[config.mk]
export PLATFORM = ihp-sg13g2
export DESIGN_NAME = serial_sub_flat
export DESIGN_NICKNAME = d
export VERILOG_FILES = /design/src/rtl/serial_sub_if.sv /design/src/rtl/serial_sub.sv /design/src/flat_wrapper.sv
export SDC_FILE = /design/constraint.sdc
export NUM_CORES = 1
export LEC_CHECK = 0
export ABC_AREA = 0
export BUFFER_PORTS_ARGS = -buffer_cell sg13g2_buf_4
export CAP_MARGIN = 20
export CORE_AREA = 20 20 83 86
export DETAILED_ROUTE_END_ITERATION = 16
export DIE_AREA = 0 0 103 106
export PLACE_DENSITY_LB_ADDON = 0.25
export SETUP_SLACK_MARGIN = 0.3
export SYNTH_ARGS = -nofsm -noshare
export SYNTH_HDL_FRONTEND = slang
export SYNTH_SLANG_ARGS = --single-unit
[constraint.sdc]
create_clock -name clk -period 0.9 [get_ports clk]
set_clock_uncertainty 0.15 [all_clocks]
set_input_delay 0.18 -clock clk [delete_from_list [all_inputs] [get_ports clk]]
set_output_delay 0.18 -clock clk [all_outputs]
set_load 0.01 [all_outputs]
[src/rtl/serial_sub_if.sv]
// rtl/serial_sub_if.sv - start/busy/done operand and result bundle for serial_sub; ovf present under SERIAL_SUB_OVF_EN
interface serial_sub_if #(
    parameter int WIDTH = 4
);
    logic             start;
    logic [WIDTH-1:0] a;
    logic [WIDTH-1:0] b;
    logic             b_in;
    logic             busy;
    logic             done;
    logic [WIDTH-1:0] d;
    logic             b_out;
`ifdef SERIAL_SUB_OVF_EN
    logic             ovf;
`endif

    modport master (
        output start, a, b, b_in,
`ifdef SERIAL_SUB_OVF_EN
        input  ovf,
`endif
        input  busy, done, d, b_out
    );

    modport slave (
        input  start, a, b, b_in,
`ifdef SERIAL_SUB_OVF_EN
        output ovf,
`endif
        output busy, done, d, b_out
    );
endinterface

[src/rtl/serial_sub.sv]
// rtl/serial_sub.sv - bit-serial subtractor d = a - b - b_in, LSB first; optional ovf port under SERIAL_SUB_OVF_EN
module serial_sub #(
    parameter int WIDTH = 4
) (
    input logic        clk,
    input logic        rst,
    serial_sub_if.slave bus
);
    localparam int CW = (WIDTH > 1) ? $clog2(WIDTH) : 1;

    typedef enum logic [1:0] {IDLE, RUN, DONE} state_t;

    state_t           state;
    state_t           state_next;
    logic [WIDTH-1:0] a_sh;
    logic [WIDTH-1:0] b_sh;
    logic [WIDTH-1:0] sr;
    logic [WIDTH-1:0] sr_next;
    logic [WIDTH-1:0] d_q;
    logic [CW-1:0]    cnt;
    logic             bor;
    logic             bor_next;
    logic             b_out_q;
    logic             diff;
    logic             accept;
    logic             last;
`ifdef SERIAL_SUB_OVF_EN
    logic             a_msb;
    logic             b_msb;
    logic             ovf_q;
`endif

    // Operands shift right so the active bit is always at index 0.
    always_comb begin
        accept     = 1'b0;
        state_next = state;
        last       = (cnt == CW'(WIDTH - 1));
        diff       = a_sh[0] ^ b_sh[0] ^ bor;
        bor_next   = (~a_sh[0] & b_sh[0]) | (~(a_sh[0] ^ b_sh[0]) & bor);
        sr_next    = sr >> 1;
        sr_next[WIDTH-1] = diff;
        case (state)
            IDLE: begin
                if (bus.start) begin
                    accept     = 1'b1;
                    state_next = RUN;
                end
            end
            RUN: begin
                if (last) begin
                    state_next = DONE;
                end
            end
            DONE: begin
                if (bus.start) begin
                    accept     = 1'b1;
                    state_next = RUN;
                end else begin
                    state_next = IDLE;
                end
            end
            default: state_next = IDLE;
        endcase
    end

    always_ff @(posedge clk) begin
        if (rst) begin
            state   <= IDLE;
            cnt     <= '0;
            bor     <= 1'b0;
            a_sh    <= '0;
            b_sh    <= '0;
            sr      <= '0;
            d_q     <= '0;
            b_out_q <= 1'b0;
`ifdef SERIAL_SUB_OVF_EN
            a_msb   <= 1'b0;
            b_msb   <= 1'b0;
            ovf_q   <= 1'b0;
`endif
        end else begin
            state <= state_next;
            if (accept) begin
                a_sh  <= bus.a;
                b_sh  <= bus.b;
                bor   <= bus.b_in;
                cnt   <= '0;
`ifdef SERIAL_SUB_OVF_EN
                a_msb <= bus.a[WIDTH-1];
                b_msb <= bus.b[WIDTH-1];
`endif
            end else if (state == RUN) begin
                a_sh <= a_sh >> 1;
                b_sh <= b_sh >> 1;
                bor  <= bor_next;
                sr   <= sr_next;
                cnt  <= cnt + CW'(1);
                // Ports only change on the final bit; the shift register stays internal.
                if (last) begin
                    d_q     <= sr_next;
                    b_out_q <= bor_next;
`ifdef SERIAL_SUB_OVF_EN
                    ovf_q   <= (WIDTH > 1) ? ((a_msb ^ b_msb) & (diff ^ a_msb)) : 1'b0;
`endif
                end
            end
        end
    end

    assign bus.busy  = (state == RUN);
    assign bus.done  = (state == DONE);
    assign bus.d     = d_q;
    assign bus.b_out = b_out_q;
`ifdef SERIAL_SUB_OVF_EN
    assign bus.ovf   = ovf_q;
`endif
endmodule

[src/flat_wrapper.sv]
// flat-port wrapper written by rule: the top's interface ports become plain ports
module serial_sub_flat 
#(
    parameter int WIDTH = 4
)
  (clk, rst, bus_start, bus_a, bus_b, bus_b_in, bus_busy, bus_done, bus_d, bus_b_out);
  serial_sub_if #(.WIDTH(WIDTH)) bus_i ();
  input logic clk;
  input logic rst;
  input wire logic [$bits(bus_i.start)-1:0] bus_start;
  input wire logic [$bits(bus_i.a)-1:0] bus_a;
  input wire logic [$bits(bus_i.b)-1:0] bus_b;
  input wire logic [$bits(bus_i.b_in)-1:0] bus_b_in;
  output wire logic [$bits(bus_i.busy)-1:0] bus_busy;
  output wire logic [$bits(bus_i.done)-1:0] bus_done;
  output wire logic [$bits(bus_i.d)-1:0] bus_d;
  output wire logic [$bits(bus_i.b_out)-1:0] bus_b_out;
  assign bus_i.start = bus_start;
  assign bus_i.a = bus_a;
  assign bus_i.b = bus_b;
  assign bus_i.b_in = bus_b_in;
  assign bus_busy = bus_i.busy;
  assign bus_done = bus_i.done;
  assign bus_d = bus_i.d;
  assign bus_b_out = bus_i.b_out;
  serial_sub #(.WIDTH(WIDTH)) u_core (.clk(clk), .rst(rst), .bus(bus_i));
endmodule
# After elaboration in Yosys (flattened, before gate mapping)
# Index checks and enable logic that the tools add are counted.
dict set report totals {
  register_bits 22
  ramBits 0
  latch_bits 0
  input_bits 12
  mem_count 0
  rom_bits 0
  out_inout_bits 7
}
dict set report classes {
  reduce_logical 7
  div_mod_pow 0
  n_shift 0
  muxes 12
  n_mul 0
  add_sub_neg 1
  n_bitwise 8
  order_cmp 0
  n_eq_ne 5
}
# op n
set op_table {}
lappend op_table {{2-to-1 mux 4 bit} 4}
lappend op_table {{case mux 2 bit (3 select lines)} 1}
lappend op_table {{2-to-1 mux 1 bit} 5}
lappend op_table {{equality test 2 bit (second input constant)} 2}
lappend op_table {{2-to-1 mux 2 bit} 2}
lappend op_table {{AND reduction 2 bit} 2}
lappend op_table {{OR reduction 2 bit} 2}
lappend op_table {{inverter 1 bit} 3}
lappend op_table {{AND reduction 3 bit} 1}
lappend op_table {{adder 2 x 1 -> 2 bit (second input constant)} 1}
lappend op_table {{AND 1 bit} 2}
lappend op_table {{equality test 2 x 1 -> 1 bit (second input constant)} 1}
lappend op_table {{zero test 2 bit} 1}
lappend op_table {{!= test 2 x 1 -> 1 bit (second input constant)} 1}
lappend op_table {{!= test 2 bit (second input constant)} 1}
lappend op_table {{nonzero test 2 bit} 1}
lappend op_table {{bitwise XOR 1 bit} 2}
lappend op_table {{bitwise OR 1 bit} 1}

# Logic depth before layout (Yosys ltp)
# Gate-level depths: netlist of the first run.
dict set report depth {
  ltp_word 6
  ltp_mapped 5
  ltp_nobuf 5
}

# Worst setup path before layout of the first run
# OpenSTA, ideal clock, no wires.
dict set report synth_path {
  path_type {reg2reg}
  from {register u_core.state[0]}
  to {register u_core.b_sh[2]}
  path_buffers 0
  period_less_slack_ns 0.950
  arrival_ns 0.674
  setup_slack_ns -0.050
  stages_incl_launch_ff 6
  setup_ns 0.125
  cell_sequence {dfrbpq_1 -> nand2b_2 -> inv_8 -> mux2_2 -> nor2_1 -> nor3_1}
}
dict set report synth_between {
  elab_chain_len 4
  word_cells_on_any_way 7
  classes_between {eq/ne: 2; mux: 2; reduce/logical: 3}
}
# element line
set synth_rtl {}
lappend synth_rtl {{start, declared} serial_sub.sv:13} ;# state_t state;
lappend synth_rtl {{start signal, assigned} serial_sub.sv:82} ;# state <= state_next;
lappend synth_rtl {{equality test 2 bit or zero test 2 bit (tied branches)} serial_sub.sv:42} ;# case (state)
lappend synth_rtl {{OR reduction 2 bit (no line)} n/a}
lappend synth_rtl {{2-to-1 mux 1 bit} n/a}
lappend synth_rtl {{2-to-1 mux 4 bit or nonzero test 2 bit (tied branches)} n/a}
lappend synth_rtl {{end signal, assigned} serial_sub.sv:85} ;# b_sh <= bus.b;
lappend synth_rtl {{end signal, assigned} serial_sub.sv:94} ;# b_sh <= b_sh >> 1;
lappend synth_rtl {{end, declared} serial_sub.sv:16} ;# logic [WIDTH-1:0] b_sh;
# Several ways; a longest one is shown, not always the timed one.
# A chain may end at the register's enable or synchronous reset.

# Worst setup path in the final report of the first run
dict set report layout_path {
  from {register u_core.state[1]}
  to {register u_core.state[0]}
}
dict set report layout_between {
  elab_chain_len 3
  word_cells_on_any_way 7
  classes_between {eq/ne: 4; mux: 1; reduce/logical: 2}
}
# element line
set layout_rtl {}
lappend layout_rtl {{equality test 2 x 1 -> 1 bit or zero test 2 bit (tied branches)} serial_sub.sv:42}
lappend layout_rtl {{!= test 2 x 1 -> 1 bit (no line) or != test 2 bit (tied branches)} n/a}
lappend layout_rtl {{AND reduction 2 bit (no line)} n/a}
# Several ways; a longest one is shown, not always the timed one.

==> impl_metrics.csv, run 1 <==
group,metric,value,unit
status,status,"finished with violations",
status,violations,"hold timing, setup timing",
detailed_routing,antenna_left,0,
sta,clock.fmax,857.1,MHz
sta,fin_ws,-0.2667,ns
floorplanning,tap_cells,0,
yosys,synth_most_common_cell,"dfrbpq_1",
sta,relSlewSlack,94.79,%
yosys,synth_area_leader_cell,"dfrbpq_1",
critical_path,cp.arrival,1.09,ns
power_and_ir_drop,ir_drop,8.599,mV
detailed_routing,drtPass1Iterations,4,
yosys,synth_top_area_share,55.65,%
global_route,grt_util_metal3,7.044,%
critical_path,end_kind,"flip-flop",
sta,drv_fanout,0,
placed_design,place_congestion,0.4926,
clock_network,clock_sinks,21,
floorplanning,coreArea,3774,µm²
floorplanning,die_area,10920,µm²
clock_network,clkTransAtPathRegs,0.07,ns
cells_and_area,diodes,0,
placed_design,portBuffers,18,
yosys,seq_area_frac_synth,55.65,%
floorplanning,rows,16,
clock_network,clk_latency,0.21,ns
detailed_routing,vias,988,
yosys,synth.avg_cell_area,17.44,µm²
yosys,synthDistinctLibCells,25,
sta,hold_viol,6,
detailed_routing,post_drt_wl_per_cell,23.62,µm
placed_design,dp_slack,-0.07649,ns
sta,fin_hold_ws,-0.02258,ns
clock_network,numCtsBuffers,5,
sta,setup_viol,23,
yosys,ys_top_cells_by_area,"dfrbpq_1 (56%), nand2_1 (5.9%), a21oi_1 (5.9%), nor2_1 (4.7%), nor3_1 (3.4%)",
floorplanning,start_util,48.99,%
clock_network,tritoncts,"done",
flow_run,drv_cap,0,
yosys,yosys_most_used_dff,"dfrbpq_1",
floorplanning,ios,19,
placed_design,dp_hpwl,2578,µm
floorplanning,die_x,103,µm
critical_path,critPathKind,"reg -> reg",
clock_network,cts_max_level,2,
global_route,grt_pass1_wl,5961,µm
global_route,antenna_found_initial,0,
cells_and_area,area_growth,63.10,%
yosys,yosys_warnings,1,
global_route,overflow,0,
clock_network,clockBufferDepth,2,
yosys,synth_area,1849,µm²
yosys,synth_common_cells,"dfrbpq_1 (21), nand2_1 (15), a21oi_1 (12), nor2_1 (12), nor3_1 (7)",
global_route,gr-max-usage-layer,"Metal2",
sta,period_needed,1.167,ns
power_and_ir_drop,cellPowerDensity,668.0,nW/µm²
detailed_routing,wl,4417,µm
power_and_ir_drop,p_leak,79.02,nW
cells_and_area,nets,198,
detailed_routing,vias_per_cell,5.283,
yosys,yosys_register_bits,21,
sta,slew_violations,0,
global_route,grt.metal2_usage,14.62,%
critical_path,cp-start-kind,"flip-flop",
global_route,grtUsageTotal,5.125,%
cells_and_area,fin_util,79.90,%
floorplanning,die_h,106,µm
sta,tightest_slew,0.1307,ns
critical_path,crit_required,0.83,ns
detailed_routing,first_iter_violations,75,
sta,rsz0062_at_grt,"yes",
critical_path,crit_fanout,3,
yosys,syn-instance-count,106,
clock_network,root_buffer,"buf_2",
detailed_routing,drc,0,
cells_and_area,final_layout_size_suffix_gt1_share,47.06,%
global_route,grt_pass1_vias,971,
sta,period_share,129.6,%
sta,finalSetupTns,-3.179,ns
hold_path,hold_class,"in -> reg",
global_route,grt_max_degree,9,
global_route,metal4_usage,0,%
state kept, by name (all words and copies together), names as in the netlist:
signal,count
u_core.b_sh,4
u_core.cnt,2
u_core.bus.d,4
u_core.bus.b_out,1
u_core.a_sh,4
u_core.state,2
u_core.sr,3
u_core.bor,1
layer usage:
metal,routed length [µm],up-vias
Metal4,166,0
Metal5,0,-
Metal2,2606,460
Metal1,-,512
Metal3,1644,16
critical path, stage by stage, from the launching register on:
cell,delay (ns)
dfrbpq_2,0.21
nand2b_2,0.15
buf_2,0.11
buf_8,0.08
buf_8,0.07
o21ai_1,0.11
nor2b_1,0.15
cell type report:
cell class                 count  area [µm²]
clock buffer                   5       45.36
clock inverter                 3       16.33
fill                         135       758.4
inverter                       3       29.03
multi-input combinational     76       854.6
sequential                    21        1041
tie                           21       152.4
timing repair buffer          58       876.4
worst paths after layout:
path | startpoint | end | slack [ns] | depth (start not counted)
max | u_core.state[1]$_SDFFE_PP0P_ | u_core.state[0]$_SDFFE_PP0P_ | -0.27 | 6
min reg2reg | u_core.a_sh[3]$_SDFFE_PP0P_ | u_core.a_sh[3]$_SDFFE_PP0P_ | 0.16 | 2
min | rst | u_core.b_sh[1]$_SDFFE_PP0P_ | -0.02 | 2
max reg2reg | u_core.state[1]$_SDFFE_PP0P_ | u_core.state[0]$_SDFFE_PP0P_ | -0.27 | 6
metrics by stage:
stage                     area [µm²]  power (W)  cells
after CTS                       2825   0.001951    183
after detailed placement        2400   0.001553    161
after global routing            3016   0.002077    187
after global placement          2400   0.001548    161
final                           3016   0.002014    187
after floorplan                 2029   0.001480    126
power by group:
part / internal [W] / switching [W]
Clock: 0.000121 / 0.000220
Sequential: 0.00131 / 0.0000205
Combinational: 0.000202 / 0.000143
Total: 0.00163 / 0.000384
logic make-up (layout without fill, tap and decap cells):
logic type      after synthesis  count (layout)  synth area share [%]
xor+xnor                      4               4                 3.141
compound gates               18              18                 9.710
other cells                   1              21                0.3926
mux                           4               4                 4.220
buf+inv                       8              69                 4.613
simple gates                 50              50                 22.28
flops                        21              21                 55.65
placed cells by master, fill, tap and decap left out, drive strengths merged:
cell type	synthesis	final
mux2	4	4
or2	1	1
nand3	3	3
a21oi	13	13
nand2b	4	4
nor3	7	7
o21ai	1	1
inv	3	6
nor2	12	12
a221oi	1	1
and2	2	2
buf	5	63
xnor2	4	4
dfrbpq	21	21
nor2b	5	5
a22oi	3	3
nand2	16	16
tiehi	1	21
what timing repair did:
| action | in CTS | in global routing |
|---|---|---|
| pin swaps | 16 | 11 |
| resized for setup | 43 | 23 |
| setup buffers | 14 | 4 |
| endpoints found under the setup margin | 28 | 28 |
| hold endpoints to repair | 6 | 5 |
(Power assumes the default switching activity.)
==> run 2: changes to the inputs <==
--- a/config.mk
+++ b/config.mk
@@ -5,7 +5,7 @@
 export SDC_FILE = /design/constraint.sdc
 export NUM_CORES = 1
 export LEC_CHECK = 0
-export ABC_AREA = 0
+export ABC_AREA = 1
 export BUFFER_PORTS_ARGS = -buffer_cell sg13g2_buf_4
 export CAP_MARGIN = 20
 export CORE_AREA = 20 20 83 86
==> run 2 against run 1 <==
- die area did not move
- first-iteration DRC count shrank 37%
- the flow still finishes with violations (hold timing, setup timing)
- sequential share of layout area is 3.5 points higher
- setup slack improved by 0.14 ns
- wire length fell by 15%
- final cell count shrank 2.7%
- combinational power decreased by 21%
- non-clock buffer count shrank 8
- maximum frequency grew 14%
- critical path type unchanged
==> impl_metrics.csv, run 2 <==
group,metric,value,unit
status,status,"finished with violations",
status,violations,"hold timing, setup timing",
sta,clock.fmax,978.2,MHz
power_and_ir_drop,cellPowerDensity,714.9,nW/µm²
flow_run,drv_cap,0,
clock_network,clockBufferDepth,2,
hold_path,hold_class,"in -> reg",
cells_and_area,area_growth,54.98,%
sta,finalSetupTns,-1.677,ns
yosys,synth_area_leader_cell,"dfrbpq_1",
clock_network,clk_latency,0.21,ns
clock_network,tritoncts,"done",
cells_and_area,final_layout_size_suffix_gt1_share,35.71,%
critical_path,end_kind,"flip-flop",
critical_path,crit_fanout,6,
floorplanning,die_h,106,µm
critical_path,crit_chain,"buf_2 -> nand2_2 -> nor2_2 -> buf_1 -> buf_1 -> a21oi_1",
global_route,overflow,0,
cells_and_area,fin_util,72.50,%
sta,period_needed,1.022,ns
global_route,grt_pass1_wl,5716,µm
detailed_routing,vias_per_cell,5.005,
global_route,grt_pass1_vias,915,
yosys,yosys_warnings,1,
floorplanning,die_area,10920,µm²
detailed_routing,vias,911,
clock_network,numCtsBuffers,5,
critical_path,cp.arrival,0.96,ns
floorplanning,die_x,103,µm
critical_path,crit_path_frequent_cell,"buf_1",
sta,drv_fanout,0,
yosys,synth_most_common_cell,"dfrbpq_1",
yosys,syn-instance-count,106,
critical_path,critPathKind,"reg -> reg",
placed_design,dp_slack,-0.1379,ns
placed_design,place_inst,159,
detailed_routing,drc,0,
cells_and_area,diodes,0,
yosys,synth_common_cells,"dfrbpq_1 (21), a21oi_1 (15), nand2_1 (14)",
yosys,synth_area,1765,µm²
sta,relSlewSlack,94.03,%
sta,slew_violations,0,
detailed_routing,post_drt_wl_per_cell,20.66,µm
cells_and_area,n_fill_cell,188,
sta,hold_viol,1,
power_and_ir_drop,intPower,0.001580,W
placed_design,portBuffers,18,
cells_and_area,stdcell_count,182,
detailed_routing,antenna_left,0,
critical_path,crit_buf_inv,3,
placed_design,dp_hpwl,2486,µm
yosys,seq_area_frac_synth,58.28,%
power_and_ir_drop,p_leak,85.02,nW
yosys,synth_top_area_share,58.28,%
sta,rsz0062_at_grt,"yes",
critical_path,crit_slowest_cell,"dfrbpq_2",
floorplanning,rows,16,
power_and_ir_drop,p_switching,0.0003757,W
power_and_ir_drop,combPwrFrac,14.0,%
cells_and_area,stdcell_area,2736,µm²
yosys,synth.avg_cell_area,16.65,µm²
sta,tightest_slew,0.1497,ns
critical_path,path_delay_family,"buffers and inverters",
sta,fin_ws,-0.1222,ns
detailed_routing,first_iter_violations,47,
power_and_ir_drop,switching_share,19.21,%
sta,period_share,113.6,%
sta,setup_viol,21,
critical_path,critPathMaxStageDelay,0.21,ns
power_and_ir_drop,p_clk_share,17.6,%
cells_and_area,nets,193,
global_route,grt_max_degree,8,
clock_network,cts_max_level,2,
floorplanning,coreArea,3774,µm²
sta,fin_hold_ws,-0.007814,ns
clock_network,root_buffer,"buf_2",
global_route,antenna_found_initial,0,
detailed_routing,wl,3761,µm
placed_design,dpl_cell_area,2310,µm²
yosys,synthDistinctLibCells,19,
critical_path,cp-start-kind,"flip-flop",
floorplanning,start_util,46.78,%
cells_and_area,layout_common_cells,"buf_1 (21), tiehi (21), buf_4 (14), dfrbpq_1 (14), a21oi_1 (12)",
yosys,yosys_most_used_dff,"dfrbpq_1",
power_and_ir_drop,pwr-share-seq,68.4,%
clock_network,clock_sinks,21,
critical_path,crit_required,0.84,ns
global_route,grtUsageTotal,5.057,%
placed_design,place_congestion,0.4885,
yosys,yosys_register_bits,21,
detailed_routing,drtPass1Iterations,4,
floorplanning,ios,19,
floorplanning,tap_cells,0,
clock_network,clkTransAtPathRegs,0.07,ns
power_and_ir_drop,ir_drop,9.142,mV
yosys,ys_top_cells_by_area,"dfrbpq_1 (58%), a21oi_1 (7.7%), nand2_1 (5.8%), o21ai_1 (4.6%), nor2_1 (3.3%)",
run 2: path summary, 6_finish.rpt:
check / depth (start not counted) / to / slack (ns) / start
worst min register to register: 2 / u_core.sr[2]$_SDFFE_PP0P_ / 0.16 / u_core.sr[2]$_SDFFE_PP0P_
worst min-delay path: 2 / u_core.b_sh[3]$_SDFFE_PP0P_ / -0.008 / rst
worst max register to register: 6 / u_core.bus.d[0]$_SDFFE_PP0P_ / -0.12 / u_core.state[0]$_SDFFE_PP0P_
worst max-delay path: 6 / u_core.bus.d[0]$_SDFFE_PP0P_ / -0.12 / u_core.state[0]$_SDFFE_PP0P_
run 2: cell type report:
type                       instances  area [µm²]  share of cell area (%)
multi-input combinational         71       689.5                   25.20
timing repair buffer              50       687.7                   25.13
sequential                        21        1041                   38.06
tie                               21       152.4                   5.570
clock buffer                       5       45.36                   1.658
inverter                          11       103.4                   3.780
clock inverter                     3       16.33                  0.5968
run 2: repair_timing:
| item | 4_1_cts | 5_1_grt |
|---|---|---|
| setup buffers | 12 | 3 |
| resized for setup | 32 | 6 |
| endpoints found under the hold margin | 1 | 2 |
| endpoints found under the setup margin | 28 | 28 |
| pin swaps | 8 | 2 |
run 2: kinds of logic after synthesis:
group	synth area share, %
simple gates	19.43
flops	58.28
xor+xnor	0.8223
buf+inv	5.653
other cells	0.4111
compound gates	15.41
run 2: per-layer routing:
layer / GRT usage (%) / up-vias / wire [µm]
Metal2: 14.44 / 396 / 2231
Metal5: 0 / - / 0
Metal4: 0 / 0 / 70
Metal1: - / 499 / -
Metal3: 6.945 / 16 / 1459
run 2: power by group through the flow:
| stage | logic, W | clock network, W | registers [W] |
|---|---|---|---|
| finish | 0.000273 | 0.000344 | 0.00134 |
| global route | 0.000296 | 0.000391 | 0.00134 |
| CTS | 0.000248 | 0.000351 | 0.00134 |
| detailed placement | 0.000183 | 0 | 0.00136 |
| global placement | 0.000179 | 0 | 0.00136 |
| floorplan | 0.000121 | 0 | 0.00136 |
run 2: through the flow:
step	power (W)	hold WS [ns]
final	0.001956	-0.007814
after global routing	0.002025	-0.02078
after CTS	0.001936	-0.01162
after detailed placement	0.001545	0.1303
after global placement	0.001539	0.1277
after floorplan	0.001477	0.1182
==> run 3: changes to the inputs <==
--- a/config.mk
+++ b/config.mk
@@ -8,9 +8,9 @@
 export ABC_AREA = 1
 export BUFFER_PORTS_ARGS = -buffer_cell sg13g2_buf_4
 export CAP_MARGIN = 20
-export CORE_AREA = 20 20 83 86
+export CORE_AREA = 22 22 85 88
 export DETAILED_ROUTE_END_ITERATION = 16
-export DIE_AREA = 0 0 103 106
+export DIE_AREA = 0 0 107 110
 export PLACE_DENSITY_LB_ADDON = 0.25
 export SETUP_SLACK_MARGIN = 0.3
 export SYNTH_ARGS = -nofsm -noshare
==> run 3 against run 2 <==
- maximum frequency down 2.1%
- wire length shrank 9.4%
- critical path depth fell by 2
- first-iteration DRC count fell by 2.1%
- clock power down 3%
- combinational power decreased by 7%
- power is 1.6% lower
- sequential power hardly changed
- the flow still finishes with violations (hold timing, setup timing)
==> impl_metrics.csv, run 3 (same netlist as run 2, synthesis figures left out) <==
group,metric,value,unit
status,status,"finished with violations",
status,violations,"hold timing, setup timing",
clock_network,numCtsBuffers,5,
detailed_routing,antenna_left,0,
critical_path,crit_fanout,3,
sta,rsz0062_at_grt,"yes",
detailed_routing,drtPass1Iterations,2,
detailed_routing,drc,0,
global_route,grt_max_degree,9,
hold_path,min_to,"u_core.state[0]$_SDFFE_PP0P_",
detailed_routing,vias,879,
floorplanning,coreArea,4041,µm²
sta,relSlewSlack,93.47,%
sta,period_needed,1.044,ns
detailed_routing,first_iter_violations,46,
floorplanning,tap_cells,0,
clock_network,tritoncts,"done",
sta,fin_hold_ws,-0.005715,ns
floorplanning,ios,19,
global_route,grt_pass1_wl,5292,µm
cells_and_area,layout_common_cells,"buf_1 (27), tiehi (21), buf_2 (14), dfrbpq_1 (14), buf_8 (13)",
detailed_routing,wl_metal2,2065,µm
clock_network,clockBufferDepth,2,
floorplanning,die_h,110,µm
global_route,overflow,0,
critical_path,end_kind,"output port",
clock_network,root_buffer,"buf_2",
placed_design,dp_hpwl,2468,µm
cells_and_area,stdcell_count,192,
hold_path,holdPathStages,2,
detailed_routing,route.metal3.wl,1338,µm
cells_and_area,diodes,0,
clock_network,clock_sinks,21,
critical_path,r2r_cells,8,
sta,hold_viol,1,
placed_design,place_congestion,0.5070,
global_route,grt_pass1_vias,907,
critical_path,cp-start-kind,"flip-flop",
cells_and_area,final_layout_size_suffix_gt1_share,36.98,%
sta,fin_ws,-0.1442,ns
sta,finalSetupTns,-2.078,ns
critical_path,r2r_start,"u_core.state[1]$_SDFFE_PP0P_",
detailed_routing,metal4_length,6,µm
floorplanning,die_x,107,µm
cells_and_area,nets,203,
critical_path,critPathKind,"reg -> out",
cells_and_area,fin_util,69.15,%
critical_path,r2r_slack,-0.13,ns
floorplanning,rows,17,
hold_path,min_from,"rst",
detailed_routing,post_drt_wl_per_cell,17.76,µm
global_route,antenna_found_initial,0,
placed_design,portBuffers,18,
hold_path,hold_class,"in -> reg",
sta,slew_violations,0,
global_route,grtUsageTotal,4.286,%
cells_and_area,final_common_cell,"buf_1",
placed_design,place_inst,163,
detailed_routing,wl,3409,µm
cells_and_area,area_growth,58.27,%
floorplanning,start_util,43.69,%
power_and_ir_drop,p_leak,98.05,nW
detailed_routing,top_layer_used,"Metal4",
sta,drv_fanout,0,
sta,setup_viol,23,
sta,tightest_slew,0.1638,ns
clock_network,cts_max_level,2,
floorplanning,die_area,11770,µm²
power_and_ir_drop,cellPowerDensity,688.9,nW/µm²
critical_path,cp.arrival,0.71,ns
sta,period_share,116.0,%
power_and_ir_drop,ir_drop,6.479,mV
flow_run,drv_cap,0,
clock_network,clk_latency,0.21,ns
clock_network,clkTransAtPathRegs,0.07,ns
critical_path,crit_required,0.57,ns
detailed_routing,vias_per_cell,4.578,
placed_design,dp_slack,-0.08635,ns
critical_path,timing.rr.end,"u_core.a_sh[0]$_SDFFE_PP0P_",
sta,clock.fmax,957.6,MHz
run 3: cell types whose count changed in the layout (fill, tap and decap cells not counted), moves of 2 or more:
| cell | change |
|---|---|
| buf_1 | +6 |
| buf_2 | +6 |
| buf_4 | -3 |
| buf_8 | +2 |
| nand2_1 | -2 |
| nand2_2 | +2 |
| nor3_1 | +2 |
| nor3_2 | -2 |
run 3: final cells by class:
class / instances / area, µm²
multi-input cells: 71 / 691.3
clock buffers: 5 / 45.36
repair buffers: 60 / 743.9
tie cells: 21 / 152.4
flip-flops and latches: 21 / 1041
inverters: 11 / 103.4
fillers: 203 / 1246
clock inverters: 3 / 16.33
run 3: what timing repair did:
item / in CTS / in global routing
pin swaps: 6 / 12
endpoints found under the hold margin: 3 / 3
setup buffers: 11 / 10
resized for setup: 22 / 18
endpoints found under the setup margin: 28 / 28
run 3: worst max-delay path by stage:
stage,start,end,cells after the start
after detailed placement,bus_start,u_core.b_sh[1]$_SDFFE_PP0P_,6
after floorplan,u_core.state[0]$_SDFFE_PP0P_,u_core.b_sh[2]$_SDFFE_PP0P_,6
final,u_core.state[0]$_SDFFE_PP0P_,bus_done,4
after CTS,u_core.state[1]$_SDFFE_PP0P_,bus_busy,4
after global routing,u_core.state[0]$_SDFFE_PP0P_,u_core.a_sh[1]$_SDFFE_PP0P_,7
after global placement,bus_start,u_core.b_sh[2]$_SDFFE_PP0P_,7
run 3: where the power goes:
group | total, W | switching [W] | internal, W
Sequential | 0.00134 | 0.0000214 | 0.00132
Clock | 0.000332 | 0.000211 | 0.000121
Combinational | 0.000254 | 0.000122 | 0.000132
run 3: per-stage QoR:
stage | cell area (µm²) | power, W
6_report | 2794 | 0.001925
5_1_grt | 2794 | 0.001997
4_1_cts | 2616 | 0.001904
3_5_place_dp | 2357 | 0.001556
3_3_place_gp | 2357 | 0.001550
2_1_floorplan | 1980 | 0.001477
run 3: metal layers:
metal   up-vias  global-route usage, %
Metal5        -                      0
Metal4        0                      0
Metal3        2                  6.465
Metal2      359                  11.19
Metal1      518                      -
run 3: critical path, stage by stage (launching register included):
cell and delay, ns:
dfrbpq_2 0.21, buf_2 0.08, buf_1 0.07, nor2_2 0.07, buf_8 0.08
